[src/rtl/program_loader_if.sv]
// Byte-stream in / RAM load bus out for program_loader.
// slave is the loader's view, master the feeder/observer's view.
interface program_loader_if;
  logic        start;
  logic        rx_valid;
  logic [7:0]  rx_data;
  logic        rx_ready;
  logic        load;
  logic [31:0] loadAddress;
  logic [31:0] loadInstruction;
  logic        cpu_hold;
  logic        done;
  logic        error;

  modport slave (
    input  start, rx_valid, rx_data,
    output rx_ready, load, loadAddress, loadInstruction, cpu_hold, done, error
  );

  modport master (
    output start, rx_valid, rx_data,
    input  rx_ready, load, loadAddress, loadInstruction, cpu_hold, done, error
  );
endinterface

[src/rtl/program_loader.sv]
// Framed byte-stream loader: 16-bit BE word count, then 4*N bytes packed into BE 32-bit RAM writes.
// Define LOADER_CHECKSUM_EN to require a trailing XOR checksum byte after the data.
module program_loader #(
  parameter logic [31:0] START_ADDR = 32'h0,
  parameter int unsigned MEM_BYTES  = 512
) (
  input logic             clk,
  input logic             rst,
  program_loader_if.slave bus
);

  localparam int unsigned MaxWords = MEM_BYTES / 4;

  typedef enum logic [2:0] {
    StIdle,
    StHdrHi,
    StHdrLo,
    StData,
    StWrite,
`ifdef LOADER_CHECKSUM_EN
    StCsum,
`endif
    StDone,
    StErr
  } state_e;

  state_e      state_q, state_d;
  logic [15:0] count_q, count_d;
  logic [1:0]  idx_q, idx_d;
  logic [31:0] addr_q, addr_d;
  logic [31:0] word_q, word_d;
  logic [15:0] hdr_n;
  logic        xfer;
  logic        ready_d;
`ifdef LOADER_CHECKSUM_EN
  logic [7:0]  csum_q, csum_d;
`endif

  assign xfer  = bus.rx_valid & bus.rx_ready;
  assign hdr_n = {count_q[15:8], bus.rx_data};

  always_comb begin
    state_d = state_q;
    count_d = count_q;
    idx_d   = idx_q;
    addr_d  = addr_q;
    word_d  = word_q;
`ifdef LOADER_CHECKSUM_EN
    csum_d  = csum_q;
`endif
    unique case (state_q)
      StIdle, StErr: begin
        if (bus.start) begin
          state_d = StHdrHi;
          addr_d  = START_ADDR;
`ifdef LOADER_CHECKSUM_EN
          csum_d  = 8'h00;
`endif
        end
      end
      StHdrHi: begin
        if (xfer) begin
          count_d = {bus.rx_data, 8'h00};
          state_d = StHdrLo;
        end
      end
      StHdrLo: begin
        if (xfer) begin
          count_d = hdr_n;
          idx_d   = 2'd0;
          if (hdr_n == 16'd0) begin
`ifdef LOADER_CHECKSUM_EN
            state_d = StCsum;
`else
            state_d = StDone;
`endif
          end else if (32'(hdr_n) > MaxWords) begin
            state_d = StErr;
          end else begin
            state_d = StData;
          end
        end
      end
      StData: begin
        if (xfer) begin
          word_d = {word_q[23:0], bus.rx_data};
          idx_d  = idx_q + 2'd1;
`ifdef LOADER_CHECKSUM_EN
          csum_d = csum_q ^ bus.rx_data;
`endif
          if (idx_q == 2'd3) state_d = StWrite;
        end
      end
      StWrite: begin
        // Address/count advance on the edge that ends the load strobe.
        addr_d  = addr_q + 32'd4;
        count_d = count_q - 16'd1;
        idx_d   = 2'd0;
        if (count_q == 16'd1) begin
`ifdef LOADER_CHECKSUM_EN
          state_d = StCsum;
`else
          state_d = StDone;
`endif
        end else begin
          state_d = StData;
        end
      end
`ifdef LOADER_CHECKSUM_EN
      StCsum: begin
        if (xfer) state_d = (bus.rx_data == csum_q) ? StDone : StErr;
      end
`endif
      StDone:  state_d = StIdle;
      default: state_d = StIdle;
    endcase
  end

  always_comb begin
    ready_d = 1'b0;
    unique case (state_d)
      StHdrHi, StHdrLo, StData: ready_d = 1'b1;
`ifdef LOADER_CHECKSUM_EN
      StCsum:                   ready_d = 1'b1;
`endif
      default:                  ready_d = 1'b0;
    endcase
  end

  // Outputs are registered from the next state so they line up with it.
  always_ff @(posedge clk or posedge rst) begin
    if (rst) begin
      state_q      <= StIdle;
      count_q      <= 16'd0;
      idx_q        <= 2'd0;
      addr_q       <= START_ADDR;
      word_q       <= 32'd0;
`ifdef LOADER_CHECKSUM_EN
      csum_q       <= 8'h00;
`endif
      bus.rx_ready <= 1'b0;
      bus.load     <= 1'b0;
      bus.cpu_hold <= 1'b0;
      bus.done     <= 1'b0;
      bus.error    <= 1'b0;
    end else begin
      state_q      <= state_d;
      count_q      <= count_d;
      idx_q        <= idx_d;
      addr_q       <= addr_d;
      word_q       <= word_d;
`ifdef LOADER_CHECKSUM_EN
      csum_q       <= csum_d;
`endif
      bus.rx_ready <= ready_d;
      bus.load     <= (state_d == StWrite);
      bus.cpu_hold <= (state_d != StIdle);
      bus.done     <= (state_d == StDone);
      bus.error    <= (state_d == StErr);
    end
  end

  assign bus.loadAddress     = addr_q;
  assign bus.loadInstruction = word_q;

endmodule

[src/flat_wrapper.sv]
// flat-port wrapper written by rule: the top's interface ports become plain ports
module program_loader_flat 
#(
  parameter logic [31:0] START_ADDR = 32'h0,
  parameter int unsigned MEM_BYTES  = 512
)
  (clk, rst, bus_start, bus_rx_valid, bus_rx_data, bus_rx_ready, bus_load, bus_loadAddress, bus_loadInstruction, bus_cpu_hold, bus_done, bus_error);
  program_loader_if bus_i ();
  input logic clk;
  input logic rst;
  input wire logic [$bits(bus_i.start)-1:0] bus_start;
  input wire logic [$bits(bus_i.rx_valid)-1:0] bus_rx_valid;
  input wire logic [$bits(bus_i.rx_data)-1:0] bus_rx_data;
  output wire logic [$bits(bus_i.rx_ready)-1:0] bus_rx_ready;
  output wire logic [$bits(bus_i.load)-1:0] bus_load;
  output wire logic [$bits(bus_i.loadAddress)-1:0] bus_loadAddress;
  output wire logic [$bits(bus_i.loadInstruction)-1:0] bus_loadInstruction;
  output wire logic [$bits(bus_i.cpu_hold)-1:0] bus_cpu_hold;
  output wire logic [$bits(bus_i.done)-1:0] bus_done;
  output wire logic [$bits(bus_i.error)-1:0] bus_error;
  assign bus_i.start = bus_start;
  assign bus_i.rx_valid = bus_rx_valid;
  assign bus_i.rx_data = bus_rx_data;
  assign bus_rx_ready = bus_i.rx_ready;
  assign bus_load = bus_i.load;
  assign bus_loadAddress = bus_i.loadAddress;
  assign bus_loadInstruction = bus_i.loadInstruction;
  assign bus_cpu_hold = bus_i.cpu_hold;
  assign bus_done = bus_i.done;
  assign bus_error = bus_i.error;
  program_loader #(.START_ADDR(START_ADDR), .MEM_BYTES(MEM_BYTES)) u_core (.clk(clk), .rst(rst), .bus(bus_i));
endmodule
[config.mk]
export PLATFORM = asap7
export DESIGN_NAME = program_loader_flat
export DESIGN_NICKNAME = d
export VERILOG_FILES = /design/src/rtl/program_loader_if.sv /design/src/rtl/program_loader.sv /design/src/flat_wrapper.sv
export SDC_FILE = /design/constraint.sdc
export NUM_CORES = 1
export LEC_CHECK = 0
export ABC_AREA = 1
export ABC_CLOCK_PERIOD_IN_PS = 380
export BUFFER_PORTS_ARGS = -buffer_cell BUFx4_ASAP7_75t_R
export CORE_AREA = 1.2 1.2 16.7 16.9
export CORNER = WC
export CTS_BUF_LIST = BUFx4_ASAP7_75t_R BUFx8_ASAP7_75t_R
export DETAILED_ROUTE_END_ITERATION = 6
export DIE_AREA = 0 0 17.9 18.1
export PLACE_DENSITY = 0.63
export SLEW_MARGIN = 20
export SYNTH_ARGS = -nofsm -noshare
export SYNTH_HDL_FRONTEND = slang
export SYNTH_SLANG_ARGS = --single-unit
[constraint.sdc]
# times in ps, capacitances in fF
create_clock -name clk -period 380 [get_ports clk]
set_input_delay 0 -clock clk [delete_from_list [all_inputs] [get_ports clk]]
set_output_delay 0 -clock clk [all_outputs]
set_load 0.5 [all_outputs]
Word level (Yosys, flattened, before mapping). Cells that the tools add are included.

Register bits after elaboration: 90. Input port bits: 12. Logic and storage cells: 66.

Add/sub/neg operators: 3. Order comparisons: 1. Eq/ne operators: 17. Multiplexer cells: 18. Bitwise logic cells: 2. Reduce and logical (&&, ||, !) cells: 14.

Operators by type and width (number): $pmux W32 S2 (1); $pmux W16 S3 (1); $add A32 B3 Y32 const B (1); $mux W32 (1); $mux W3 (8); $eq A16 B1 Y1 const B (1); $gt A16 B8 Y1 const B (1); $logic_not A16 Y1 (1); $mux W16 (1); $sub A16 B1 Y16 const B (1); $eq A3 B3 Y1 const B (5); $pmux W3 S5 (1); $eq A3 B2 Y1 const B (4); $reduce_and A3 Y1 (3); $reduce_bool A3 Y1 (3); $mux W8 (1); $eq A3 B1 Y1 const B (2); $ne A2 B1 Y1 const B (3); $pmux W2 S3 (1); $mux W2 (2); $reduce_and A2 Y1 (2); $reduce_bool A2 Y1 (2); $logic_not A3 Y1 (1); $reduce_or A3 Y1 (1); 7 further kinds (7).

Depth between registers and ports, before layout. Gate-level depths: netlist of run 1.

Depth after elaboration: 8. Mapped depth: 9. Gate-level depth less buffers: 9.

Worst setup path before layout of run 1. OpenSTA, ideal clock, no wires.

Path kind: reg2reg. From: reg u_core.state_q[2]. To: reg u_core.count_q[6]. Setup time: 38.0 ps. Data arrival time: 384.9 ps. Slack: -42.8 ps. Cell stages (with the launch flop): 9. Clock period less this slack: 422.8 ps. Cells stage by stage: DFFASRHQNx1 -> INVx4 -> NOR2x2 -> NAND2x2 -> NAND2x1 -> OA21x2 -> BUFx12f -> AO21x1 -> OAI21x1.

Longest elaborated chain between the ends: 3.

Ends and longest elaborated chain: from (decl) (RTL line program_loader.sv:27) `state_e state_q, state_d;`; from (signal assigned) (RTL line program_loader.sv:133) `state_q <= StIdle;`; from (signal assigned) (RTL line program_loader.sv:147) `state_q <= state_d;`; $eq A3 B1 Y1, or another cell as far along (RTL line program_loader.sv:51) `unique case (state_q)`; $ne A2 B1 Y1 (no source line) or $reduce_bool A3 Y1 (tied branches); $reduce_and A3 Y1 (no source line); to (signal assigned) (RTL line program_loader.sv:148) `count_q <= count_d;`; to (decl) (RTL line program_loader.sv:28) `logic [15:0] count_q, count_d;`.

Several ways; a longest one is shown, not always the timed one. A chain may end at the register's enable or synchronous reset.

Worst setup path in the final report of run 1.
From: reg u_core.state_q[0]. To: reg u_core.addr_q[22], in the netlist u_core.bus.loadAddress[22].

Longest elaborated chain between the ends: 4.

Ends and longest elaborated chain: $eq A3 B3 Y1 or $logic_not A3 Y1 (tied branches) (RTL line program_loader.sv:51); $reduce_or A2 Y1 (RTL line program_loader.sv:51); $ne A2 B2 Y1 (no source line) or $reduce_bool A2 Y1 (tied branches); $reduce_and A2 Y1 (no source line); to (signal assigned) (RTL line program_loader.sv:150) `addr_q <= addr_d;`; to (decl) (RTL line program_loader.sv:30) `logic [31:0] addr_q, addr_d;`.

Several ways; a longest one is shown, not always the timed one.

==> flow_metrics.tcl, run 1 <==
set metrics [dict create \
    io_pins 81 \
    syn_avg_cell_area_um2 0.134 \
    worst_slack_ps -23.7 \
    timing.fmax_mhz 2480 \
    cts_tree "done" \
    yosys.area.top_type_share_pct 40.3 \
    postRouteAntennaNets 0 \
    row_count 57 \
    n_fill_cell 1236 \
    synth_cells 618 \
    clk_pin_slew_worst_paths_ps 49 \
    drc 0 \
    clock_sinks 88 \
    grt_pass1_wl_um 2980 \
    drt-pass1-iter-count 4 \
    final_nets 973 \
    hold_depth 4 \
    routed_via_density 5.90 \
    async_flop_share_pct 100 \
    cp-end-kind "flop" \
    synth_common_cells "NOR2x1 (93), INVx1 (91), DFFASRHQNx1 (88), NAND2x1 (69), AO21x1 (49)" \
    start_util_pct 34.8 \
    worst_slew_pin_slew_ps 228 \
    path_max_fanout 7 \
    grt_use_total_pct 7.12 \
    drt_wl_total_um 1850 \
    m2_length_um 754 \
    fp.coreArea_um2 238 \
    min_period_ps 404 \
    syn_to_final_growth_pct 41.7 \
    io_buffer_count 78 \
    num_vias 6367 \
    drt_iter0_markers 166 \
    seq_area_frac_synth_pct 40.3 \
    dp_cells 1005 \
    clk_latency_ps 100 \
    place_congestion 0.553 \
    ys_top_cells_by_area "DFFASRHQNx1 (40%), NOR2x1 (9.8%), NAND2x1 (7.3%)" \
    pwr-share-comb_pct 59.8 \
    ctsHtreeMaxLevel 3 \
    p_leak_nw 1470 \
    dp_hpwl_um 1420 \
    path_class "reg -> reg" \
    cts-root-buf "BUFx4" \
    synth_top_area_cell "DFFASRHQNx1" \
    grt_overflow 0 \
    switching_share_pct 40.9 \
    yosys_warnings 1 \
    m3_length_um 916 \
    vdd_drop_max_v 0.00484 \
    finalClockSkew_ps 9.06 \
    cts_inserted_buffers 9 \
    die_area_um2 324 \
    ys_seq_elements 88 \
    max_cap_viol_count 0 \
    start_kind "flop" \
    stdcell_count 1080 \
    synthDistinctLibCells 39 \
    fin_crit_sh_pct 106 \
    grt_setup_unrepaired "true" \
    diodes 0 \
    reg2reg_depth 8 \
    share_seq_of_total_power_pct 28.3 \
    arrival_ps 475 \
    wl_m4_um 114 \
    syn_area_um2 82.7 \
    die_w_um 17.9 \
    die_y_um 18.1 \
    place_ws_ps -26.0 \
    slew_headroom_pct 28.9 \
    grt_max_degree 38 \
    setup_viol 59 \
    grt_pass1_vias 5980 \
    hp-class "in -> reg" \
    p_int_mw 0.673 \
    cts_buffer_depth 2 \
    ys.flop_type "DFFASRHQNx1" \
    finalMaxSlewViolations 0 \
    drive_above_1_share_pct 43.1 \
    power.switching_mw 0.467 \
    yosys.cell_count.top_type "NOR2x1" \
    power_density_nw_per_um2 9730 \
    status "complete, but fails checks" \
    pwr-share-clk_pct 11.8 \
    required_ps 451 \
    violations "negative setup slack" \
    finalHoldViolCount 0 \
    wl_per_cell_um 1.71 \
]
-- layer usage --
metal | vias to the layer above | GRT usage, % | part of all wire, %
M4 | 71 | 1.42 | 6.2
M7 | - | 0 | 0
M1 | 2548 | - | -
M6 | 0 | 0 | 0
M3 | 273 | 14.3 | 50
M5 | 0 | 1.99 | 3.4
M2 | 3475 | 17.0 | 41
-- final timing paths --
check                                  startpoint                       endpoint  slack (ps)
worst max-delay path            u_core.state_q[0]     u_core.bus.loadAddress[22]         -24
worst min-delay path               bus_rx_data[6]  u_core.bus.loadInstruction[6]           5
worst max register to register  u_core.state_q[0]     u_core.bus.loadAddress[22]         -24
worst min register to register  u_core.count_q[3]              u_core.count_q[3]          82
max in group asynchronous                     rst     u_core.bus.loadAddress[20]         270
min in group asynchronous                     rst              u_core.state_q[1]          14
-- critical path: stages (launching register included) --
cell,delay (ps)
DFFASRHQNx1,120
BUFx3,53
AND3x2,51
BUFx6f,33
BUFx6f,25
AND3x4,36
NAND2x2,15
NOR2x1,17
AO21x2,25
-- logic make-up (layout without fill, tap and decap cells) --
kind of cell | after synthesis | after routing | synth area share (%)
AND/OR/NAND/NOR | 262 | 263 | 31.7
AO/OA/AOI/OAI | 138 | 139 | 17.8
buffers and inverters | 123 | 381 | 9.10
flip-flops | 88 | 88 | 40.3
XOR/XNOR | 5 | 5 | 0.970
other | 2 | 90 | 0.106
-- flip-flops by register name, summed over array words and instances (netlist names) --
signal                      count
u_core.bus.cpu_hold             1
u_core.bus.done                 1
u_core.bus.error                1
u_core.bus.load                 1
u_core.bus.loadAddress         30
u_core.bus.loadInstruction     32
u_core.bus.rx_ready             1
u_core.count_q                 16
u_core.idx_q                    2
u_core.state_q                  3
-- power groups by stage --
| stage | Combinational (mW) | Sequential [mW] | Clock [mW] |
|---|---|---|---|
| detailed placement | 0.618 | 0.326 | 0 |
| global placement | 0.615 | 0.325 | 0 |
| global route | 0.720 | 0.328 | 0.144 |
| finish | 0.683 | 0.323 | 0.135 |
| CTS | 0.666 | 0.320 | 0.137 |
| floorplan | 0.433 | 0.332 | 0 |
-- cell type report --
class	instances	area, µm²	area share (%)
Multi-Input combinational cell	407	45.0	38.4
Sequential cell	88	33.4	28.5
Timing Repair Buffer	263	24.3	20.7
Inverter	102	4.93	4.20
Tie cell	90	3.94	3.36
Tap cell	114	3.32	2.84
Clock inverter	7	1.46	1.24
Clock buffer	9	0.919	0.784
-- metrics by stage --
stage | TNS, ps | instance area (µm²) | util, % | power (mW) | hold slack (ps)
2_1_floorplan | -1255 | 89.2 | - | 0.765 | 10.6
3_3_place_gp | -418 | 107 | 45.2 | 0.939 | 50.0
3_5_place_dp | -542 | 107 | 45.2 | 0.945 | 48.9
4_1_cts | -515 | 114 | 48.1 | 1.12 | 0.0546
5_1_grt | -1269 | 117 | 49.3 | 1.19 | 2.11
6_report | -537 | 117 | 49.3 | 1.14 | 5.15
-- cells in the final DEF (no fill, tap or decap), types with 3 or more instances in the layout --
master / instances
INVx2: 7
AOI21x1: 19
OR4x1: 3
INVx1: 87
OR3x1: 6
AND3x1: 21
NAND3x2: 3
TIEHIx1: 88
DFFASRHQNx1: 88
INVx4: 3
AND2x4: 7
OA21x2: 16
AOI22x1: 4
BUFx3: 31
NAND2x2: 19
NOR2x2: 45
NOR3x1: 7
OAI21x1: 33
NOR2x1: 60
AO21x2: 4
BUFx6f: 26
AO21x1: 48
OR2x2: 4
XOR2x2: 5
AND2x2: 13
INVx3: 3
NAND3x1: 8
OAI22x1: 7
AO32x1: 5
NAND2x1: 61
CKINVDCx5p33: 3
BUFx4: 88
BUFx2: 123
-- timing repair --
| action | in CTS | in global routing |
|---|---|---|
| pin swaps | 18 | 19 |
| endpoints found under the setup margin | 76 | 80 |
| hold buffers | 23 | 4 |
| gates cloned | 7 | 0 |
| gates resized for setup | 45 | 38 |
| endpoints found under the hold margin | 62 | 6 |
| setup buffers | 14 | 14 |
Power figures use the tool's default switching activity.
==> inputs of run 2 (changes only) <==
CORE_AREA = 1.2 1.2 14.8 15   (was 1.2 1.2 16.7 16.9)
DIE_AREA = 0 0 16 16.2   (was 0 0 17.9 18.1)
HOLD_SLACK_MARGIN = 5.0   (was unset)
PLACE_DENSITY = 0.76   (was 0.63)
==> run 2 against run 1 <==
Against the previous run:
- the run still ends with negative setup slack unresolved
- non-clock buffer count is 17 lower
- global-route usage is 1.1 points higher
- maximum frequency is 1.0% higher
- first-iteration DRC count is 3.6% lower
- via count is 1.5% higher
- register-to-register slack better by 4 ps
- setup slack better by 4.0 ps
- critical path type unchanged
- largest cell class unchanged
- largest power group unchanged
==> flow_metrics.tcl, run 2 (same netlist as run 1, synthesis figures left out) <==
set metrics [dict create \
    crit_family "simple AND/OR/NAND/NOR gates" \
    pwr-share-comb_pct 59.4 \
    power_density_nw_per_um2 9790 \
    grt_overflow 0 \
    clk_pin_slew_worst_paths_ps 49 \
    finalClockSkew_ps 9.26 \
    grt_pass1_wl_um 2810 \
    die_w_um 16 \
    crit_path_max_incr_delay_ps 101 \
    cp-end-kind "flop" \
    routed_via_density 6.17 \
    grt_max_degree 47 \
    drc 0 \
    postRouteAntennaNets 0 \
    drt_wl_total_um 1780 \
    cts_inserted_buffers 9 \
    cpMaxStageDelayCell "DFFASRHQNx1" \
    final_cell_mix "BUFx2 (117), BUFx4 (88), DFFASRHQNx1 (88), TIEHIx1 (88), INVx1 (86)" \
    fin_area_um2 115 \
    share_seq_of_total_power_pct 28.5 \
    p_leak_nw 1450 \
    power.switching_mw 0.459 \
    finalMaxSlewViolations 0 \
    switching_share_pct 40.7 \
    start_kind "flop" \
    cts_tree "done" \
    hold_depth 6 \
    syn_to_final_growth_pct 39.1 \
    die_y_um 16.2 \
    place_congestion 0.552 \
    clock_sinks 88 \
    diodes 0 \
    start_util_pct 45.2 \
    reg2reg_depth 8 \
    io_buffer_count 78 \
    crit_top_cell "NOR2x2" \
    grt_use_total_pct 8.25 \
    worst_slew_pin_slew_ps 128 \
    io_pins 81 \
    row_count 50 \
    wl_per_cell_um 1.70 \
    grt_setup_unrepaired "true" \
    die_area_um2 259 \
    r2r_slack_ps -20 \
    arrival_ps 472 \
    path_class "reg -> reg" \
    worstHoldStart "bus_start" \
    final_common_cell "BUFx2" \
    hp-class "in -> reg" \
    status "complete, but fails checks" \
    r2r-start "u_core.state_q[1]" \
    placed_area_um2 105 \
    drt_iter0_markers 160 \
    hold_end "u_core.bus.loadAddress[11]" \
    timing.fmax_mhz 2500 \
    holdWs_ps 16.0 \
    pwr-share-clk_pct 12.1 \
    drt-pass1-iter-count 3 \
    slew_headroom_pct 59.9 \
    path_max_fanout 11 \
    n_fill_cell 933 \
    setup_viol 54 \
    clk_latency_ps 102 \
    fin_crit_sh_pct 105 \
    p_int_mw 0.666 \
    cp_cell_sequence "BUFx6f, NOR2x2, NAND2x2, NOR2x2, INVx3, AOI21x1, NOR3x2, NAND3x2" \
    min_period_ps 400 \
    worst_slack_ps -19.7 \
    required_ps 452 \
    grt_pass1_vias 5950 \
    num_vias 6462 \
    violations "negative setup slack" \
    max_cap_viol_count 0 \
    drive_above_1_share_pct 41.1 \
    final_nets 955 \
    dp_hpwl_um 1320 \
    worst-path-stages 8 \
    critPathBufInv 2 \
    vdd_drop_max_v 0.00403 \
    fp.coreArea_um2 183 \
    r2r-end "u_core.bus.cpu_hold" \
    finalHoldViolCount 0 \
    largest_register_ffs 32 \
    cts-root-buf "BUFx4" \
    ctsHtreeMaxLevel 3 \
    cts_buffer_depth 2 \
]
==> run 2: cell count changes in the layout (fill, tap and decap cells not counted), sizes merged <==
cell and delta:
BUF -17, NOR2 -1
==> run 2: routing by layer <==
layer  wire length (µm)  up-vias  GRT usage, %  part of all wire (%)
M7                    0        -             0                     0
M6                    0        0             0                     0
M5                   58        0          2.21                   3.3
M4                  148       62          1.98                   8.3
M3                  895      336          17.0                    50
M2                  677     3554          18.8                    38
M1                    -     2510             -                     -
==> run 2: stage by stage <==
| step | total power [mW] | setup TNS [ps] | std cells | util, % | setup slack [ps] |
|---|---|---|---|---|---|
| floorplan | 0.765 | -1255 | 706 | - | -40.9 |
| global placement | 0.930 | -444 | 969 | 57.5 | -25.1 |
| detailed placement | 0.936 | -670 | 969 | 57.5 | -29.3 |
| CTS | 1.09 | -420 | 1024 | 60.6 | -16.9 |
| global route | 1.17 | -1086 | 1048 | 62.9 | -31.3 |
| finish | 1.13 | -490 | 1048 | 62.9 | -19.7 |
==> run 2: final cells by class <==
type | instances | area, µm² | share of cell area (%)
Multi-Input combinational cell | 406 | 44.0 | 38.3
Sequential cell | 88 | 33.4 | 29.0
Timing Repair Buffer | 246 | 23.5 | 20.4
Inverter | 102 | 4.97 | 4.32
Tie cell | 90 | 3.94 | 3.42
Tap cell | 100 | 2.92 | 2.53
Clock inverter | 7 | 1.44 | 1.25
Clock buffer | 9 | 0.919 | 0.798
==> run 2: what timing repair did <==
action,CTS,global route
cloned,1,8
pin swaps,14,10
hold endpoints to repair,76,0
endpoints found under the setup margin,73,78
hold buffers,29,0
setup buffers,9,17
==> run 2: power by group through the flow <==
stage               sequential (mW)  combinational, mW  clock [mW]
floorplan                     0.332              0.433           0
global placement              0.325              0.605           0
detailed placement            0.327              0.610           0
CTS                           0.320              0.632       0.138
global route                  0.325              0.703       0.146
finish                        0.321              0.669       0.137
==> run 2: worst max path at each step <==
stage                                  from                    endpoint  slack (ps)
final                     u_core.state_q[1]         u_core.bus.cpu_hold         -20
after global routing      u_core.state_q[2]         u_core.bus.cpu_hold         -31
after CTS                 u_core.state_q[2]            u_core.bus.error         -17
after detailed placement  u_core.state_q[0]  u_core.bus.loadAddress[23]         -29
after global placement    u_core.state_q[0]  u_core.bus.loadAddress[23]         -25
after floorplan           u_core.state_q[2]           u_core.count_q[6]         -41
==> run 2: worst reg2reg max path, delay by kind of cell (launching register included) <==
kind	cells	stage delay, ps
buffers and inverters	2	61
and+or+nand+nor	5	169
DFF	1	101
AOI/OAI and AO/OA	1	39
==> inputs of run 3 (changes only) <==
ABC_CLOCK_PERIOD_IN_PS = 460   (was 380)
PLACE_DENSITY = 0.73   (was 0.76)
clock period = 460 ps   (was 380 ps; I/O delays follow)
==> run 3 against run 2 <==
Against the previous run:
- the flow now finishes without violations
- global-route usage fell by 0.051 points
- highest routed layer unchanged
- critical endpoint is now u_core.bus.loadAddress[5]
- first-iteration DRC count decreased by 8.1%
- clock skew shrank 1.7 ps
- register-to-register slack better by 33 ps
- sequential cell count is the same
- largest power group unchanged
- design area shrank 12%
- total power decreased by 28%
- via count fell by 7.9%
- clock power is 20% lower
- worst hold slack got worse by 4.3 ps
==> flow_metrics.tcl, run 3 (same netlist as run 1, synthesis figures left out) <==
set metrics [dict create \
    row_count 50 \
    min_period_ps 447 \
    place_ws_ps 25.4 \
    dp_cells 892 \
    num_vias 5949 \
    largest_register_ffs 32 \
    holdWs_ps 11.7 \
    final_cell_mix "NOR2x1 (93), INVx1 (90), DFFASRHQNx1 (88), TIEHIx1 (88), BUFx4 (87)" \
    grt_pass1_wl_um 2800 \
    die_area_um2 259 \
    routed_via_density 6.32 \
    worst_slack_ps 13.3 \
    die_w_um 16 \
    ctsHtreeMaxLevel 3 \
    start_util_pct 45.2 \
    critPathBufInv 3 \
    fin_crit_sh_pct 97.1 \
    drive_above_1_share_pct 28.9 \
    required_ps 526 \
    p_leak_nw 1110 \
    crit_path_max_incr_delay_ps 118 \
    grt_use_total_pct 8.20 \
    drt_wl_total_um 1700 \
    cts-root-buf "BUFx4" \
    drc 0 \
    grt_overflow 0 \
    place_congestion 0.563 \
    fp.coreArea_um2 183 \
    stdcell_count 941 \
    power_mw 0.812 \
    setup_tns_ps 0 \
    final_common_cell "NOR2x1" \
    dp_hpwl_um 1280 \
    finalHoldViolCount 0 \
    finalMaxSlewViolations 0 \
    power_density_nw_per_um2 7990 \
    cts_inserted_buffers 9 \
    path_class "reg -> reg" \
    cp_cell_sequence "BUFx2, AND3x1, BUFx6f, BUFx2, NAND2x1, OR3x1, OAI21x1" \
    io_pins 81 \
    timing.fmax_mhz 2240 \
    finalClockSkew_ps 7.54 \
    clk_pin_slew_worst_paths_ps 45 \
    setup_viol 0 \
    crit_top_cell "BUFx2" \
    cp-end-kind "flop" \
    max_cap_viol_count 0 \
    grt_max_degree 64 \
    wl_per_cell_um 1.81 \
    clk_latency_ps 98 \
    cts_buffer_depth 2 \
    cpMaxStageDelayCell "DFFASRHQNx1" \
    grt_setup_unrepaired "false" \
    start_kind "flop" \
    final_nets 848 \
    path_max_fanout 8 \
    slew_headroom_pct 25.9 \
    cts_tree "done" \
    diodes 0 \
    clock_sinks 88 \
    crit_family "buffers and inverters" \
    die_y_um 16.2 \
    status "finished clean" \
    drt_iter0_markers 147 \
    io_buffer_count 78 \
    hp-class "in -> reg" \
    grt_pass1_vias 5747 \
    arrival_ps 512 \
    postRouteAntennaNets 0 \
    syn_to_final_growth_pct 22.8 \
    worst_slew_pin_slew_ps 237 \
    drt-pass1-iter-count 3 \
    vdd_drop_max_v 0.00255 \
]
[run 3: cell types whose count changed in the layout (fill, tap and decap cells not counted), moves of 7 or more]
cell,previous run,this run
BUFx12f,7,0
BUFx2,117,54
BUFx3,19,3
BUFx6f,21,5
NOR2x1,68,93
NOR2x2,36,11
[run 3: timing repair]
item                                    CTS  global route
hold endpoints to repair                 93             3
setup buffers                             0             1
hold buffers                             30             2
gates resized for setup                   0             0
endpoints found under the setup margin    0             6
[run 3: metrics by stage]
step | area (µm²) | utilization, %
floorplan | 86.6 | -
global placement | 97.3 | 53.2
detailed placement | 97.3 | 53.2
CTS | 101 | 55.4
global route | 102 | 55.5
finish | 102 | 55.5
[run 3: metal layers]
layer  part of all wire (%)  routed length, µm  global-route usage (%)
M5                      3.5                 60                    2.51
M7                        0                  0                       0
M2                       37                631                    18.6
M3                       51                870                    17.0
M4                      8.2                140                    1.74
M6                        0                  0                       0
[run 3: worst min-delay path: stages]
cell and delay (ps):
BUFx2 23, BUFx4 42, AO32x1 37, AO21x2 37
[run 3: area by class of cell]
cell class | count | area, µm²
clock buffer | 10 | 1.09
clock inverter | 6 | 0.846
fill | 950 | 81.4
inverter | 102 | 4.83
multi-input combinational | 405 | 41.7
sequential | 88 | 33.4
tap | 100 | 2.92
tie | 90 | 3.94
timing repair buffer | 140 | 12.9
[run 3: path summary, 6_finish.rpt]
kind                            depth (start not counted)                              to               from  slack [ps]
worst max-delay path                                    7       u_core.bus.loadAddress[5]  u_core.state_q[0]          13
worst min-delay path                                    4               u_core.count_q[0]     bus_rx_data[0]          12
worst max register to register                          7       u_core.bus.loadAddress[5]  u_core.state_q[0]          13
worst min register to register                          1               u_core.count_q[3]  u_core.count_q[3]          84
max in group asynchronous                               5               u_core.count_q[7]                rst         284
min in group asynchronous                               4  u_core.bus.loadInstruction[22]                rst          15
[run 3: report_power, final]
group	leakage, nW	switching, mW	total [mW]	internal (mW)
Clock	29.0	0.0689	0.110	0.0406
Combinational	893	0.229	0.440	0.209
Sequential	186	0.0417	0.263	0.221
Total	1110	0.340	0.812	0.471
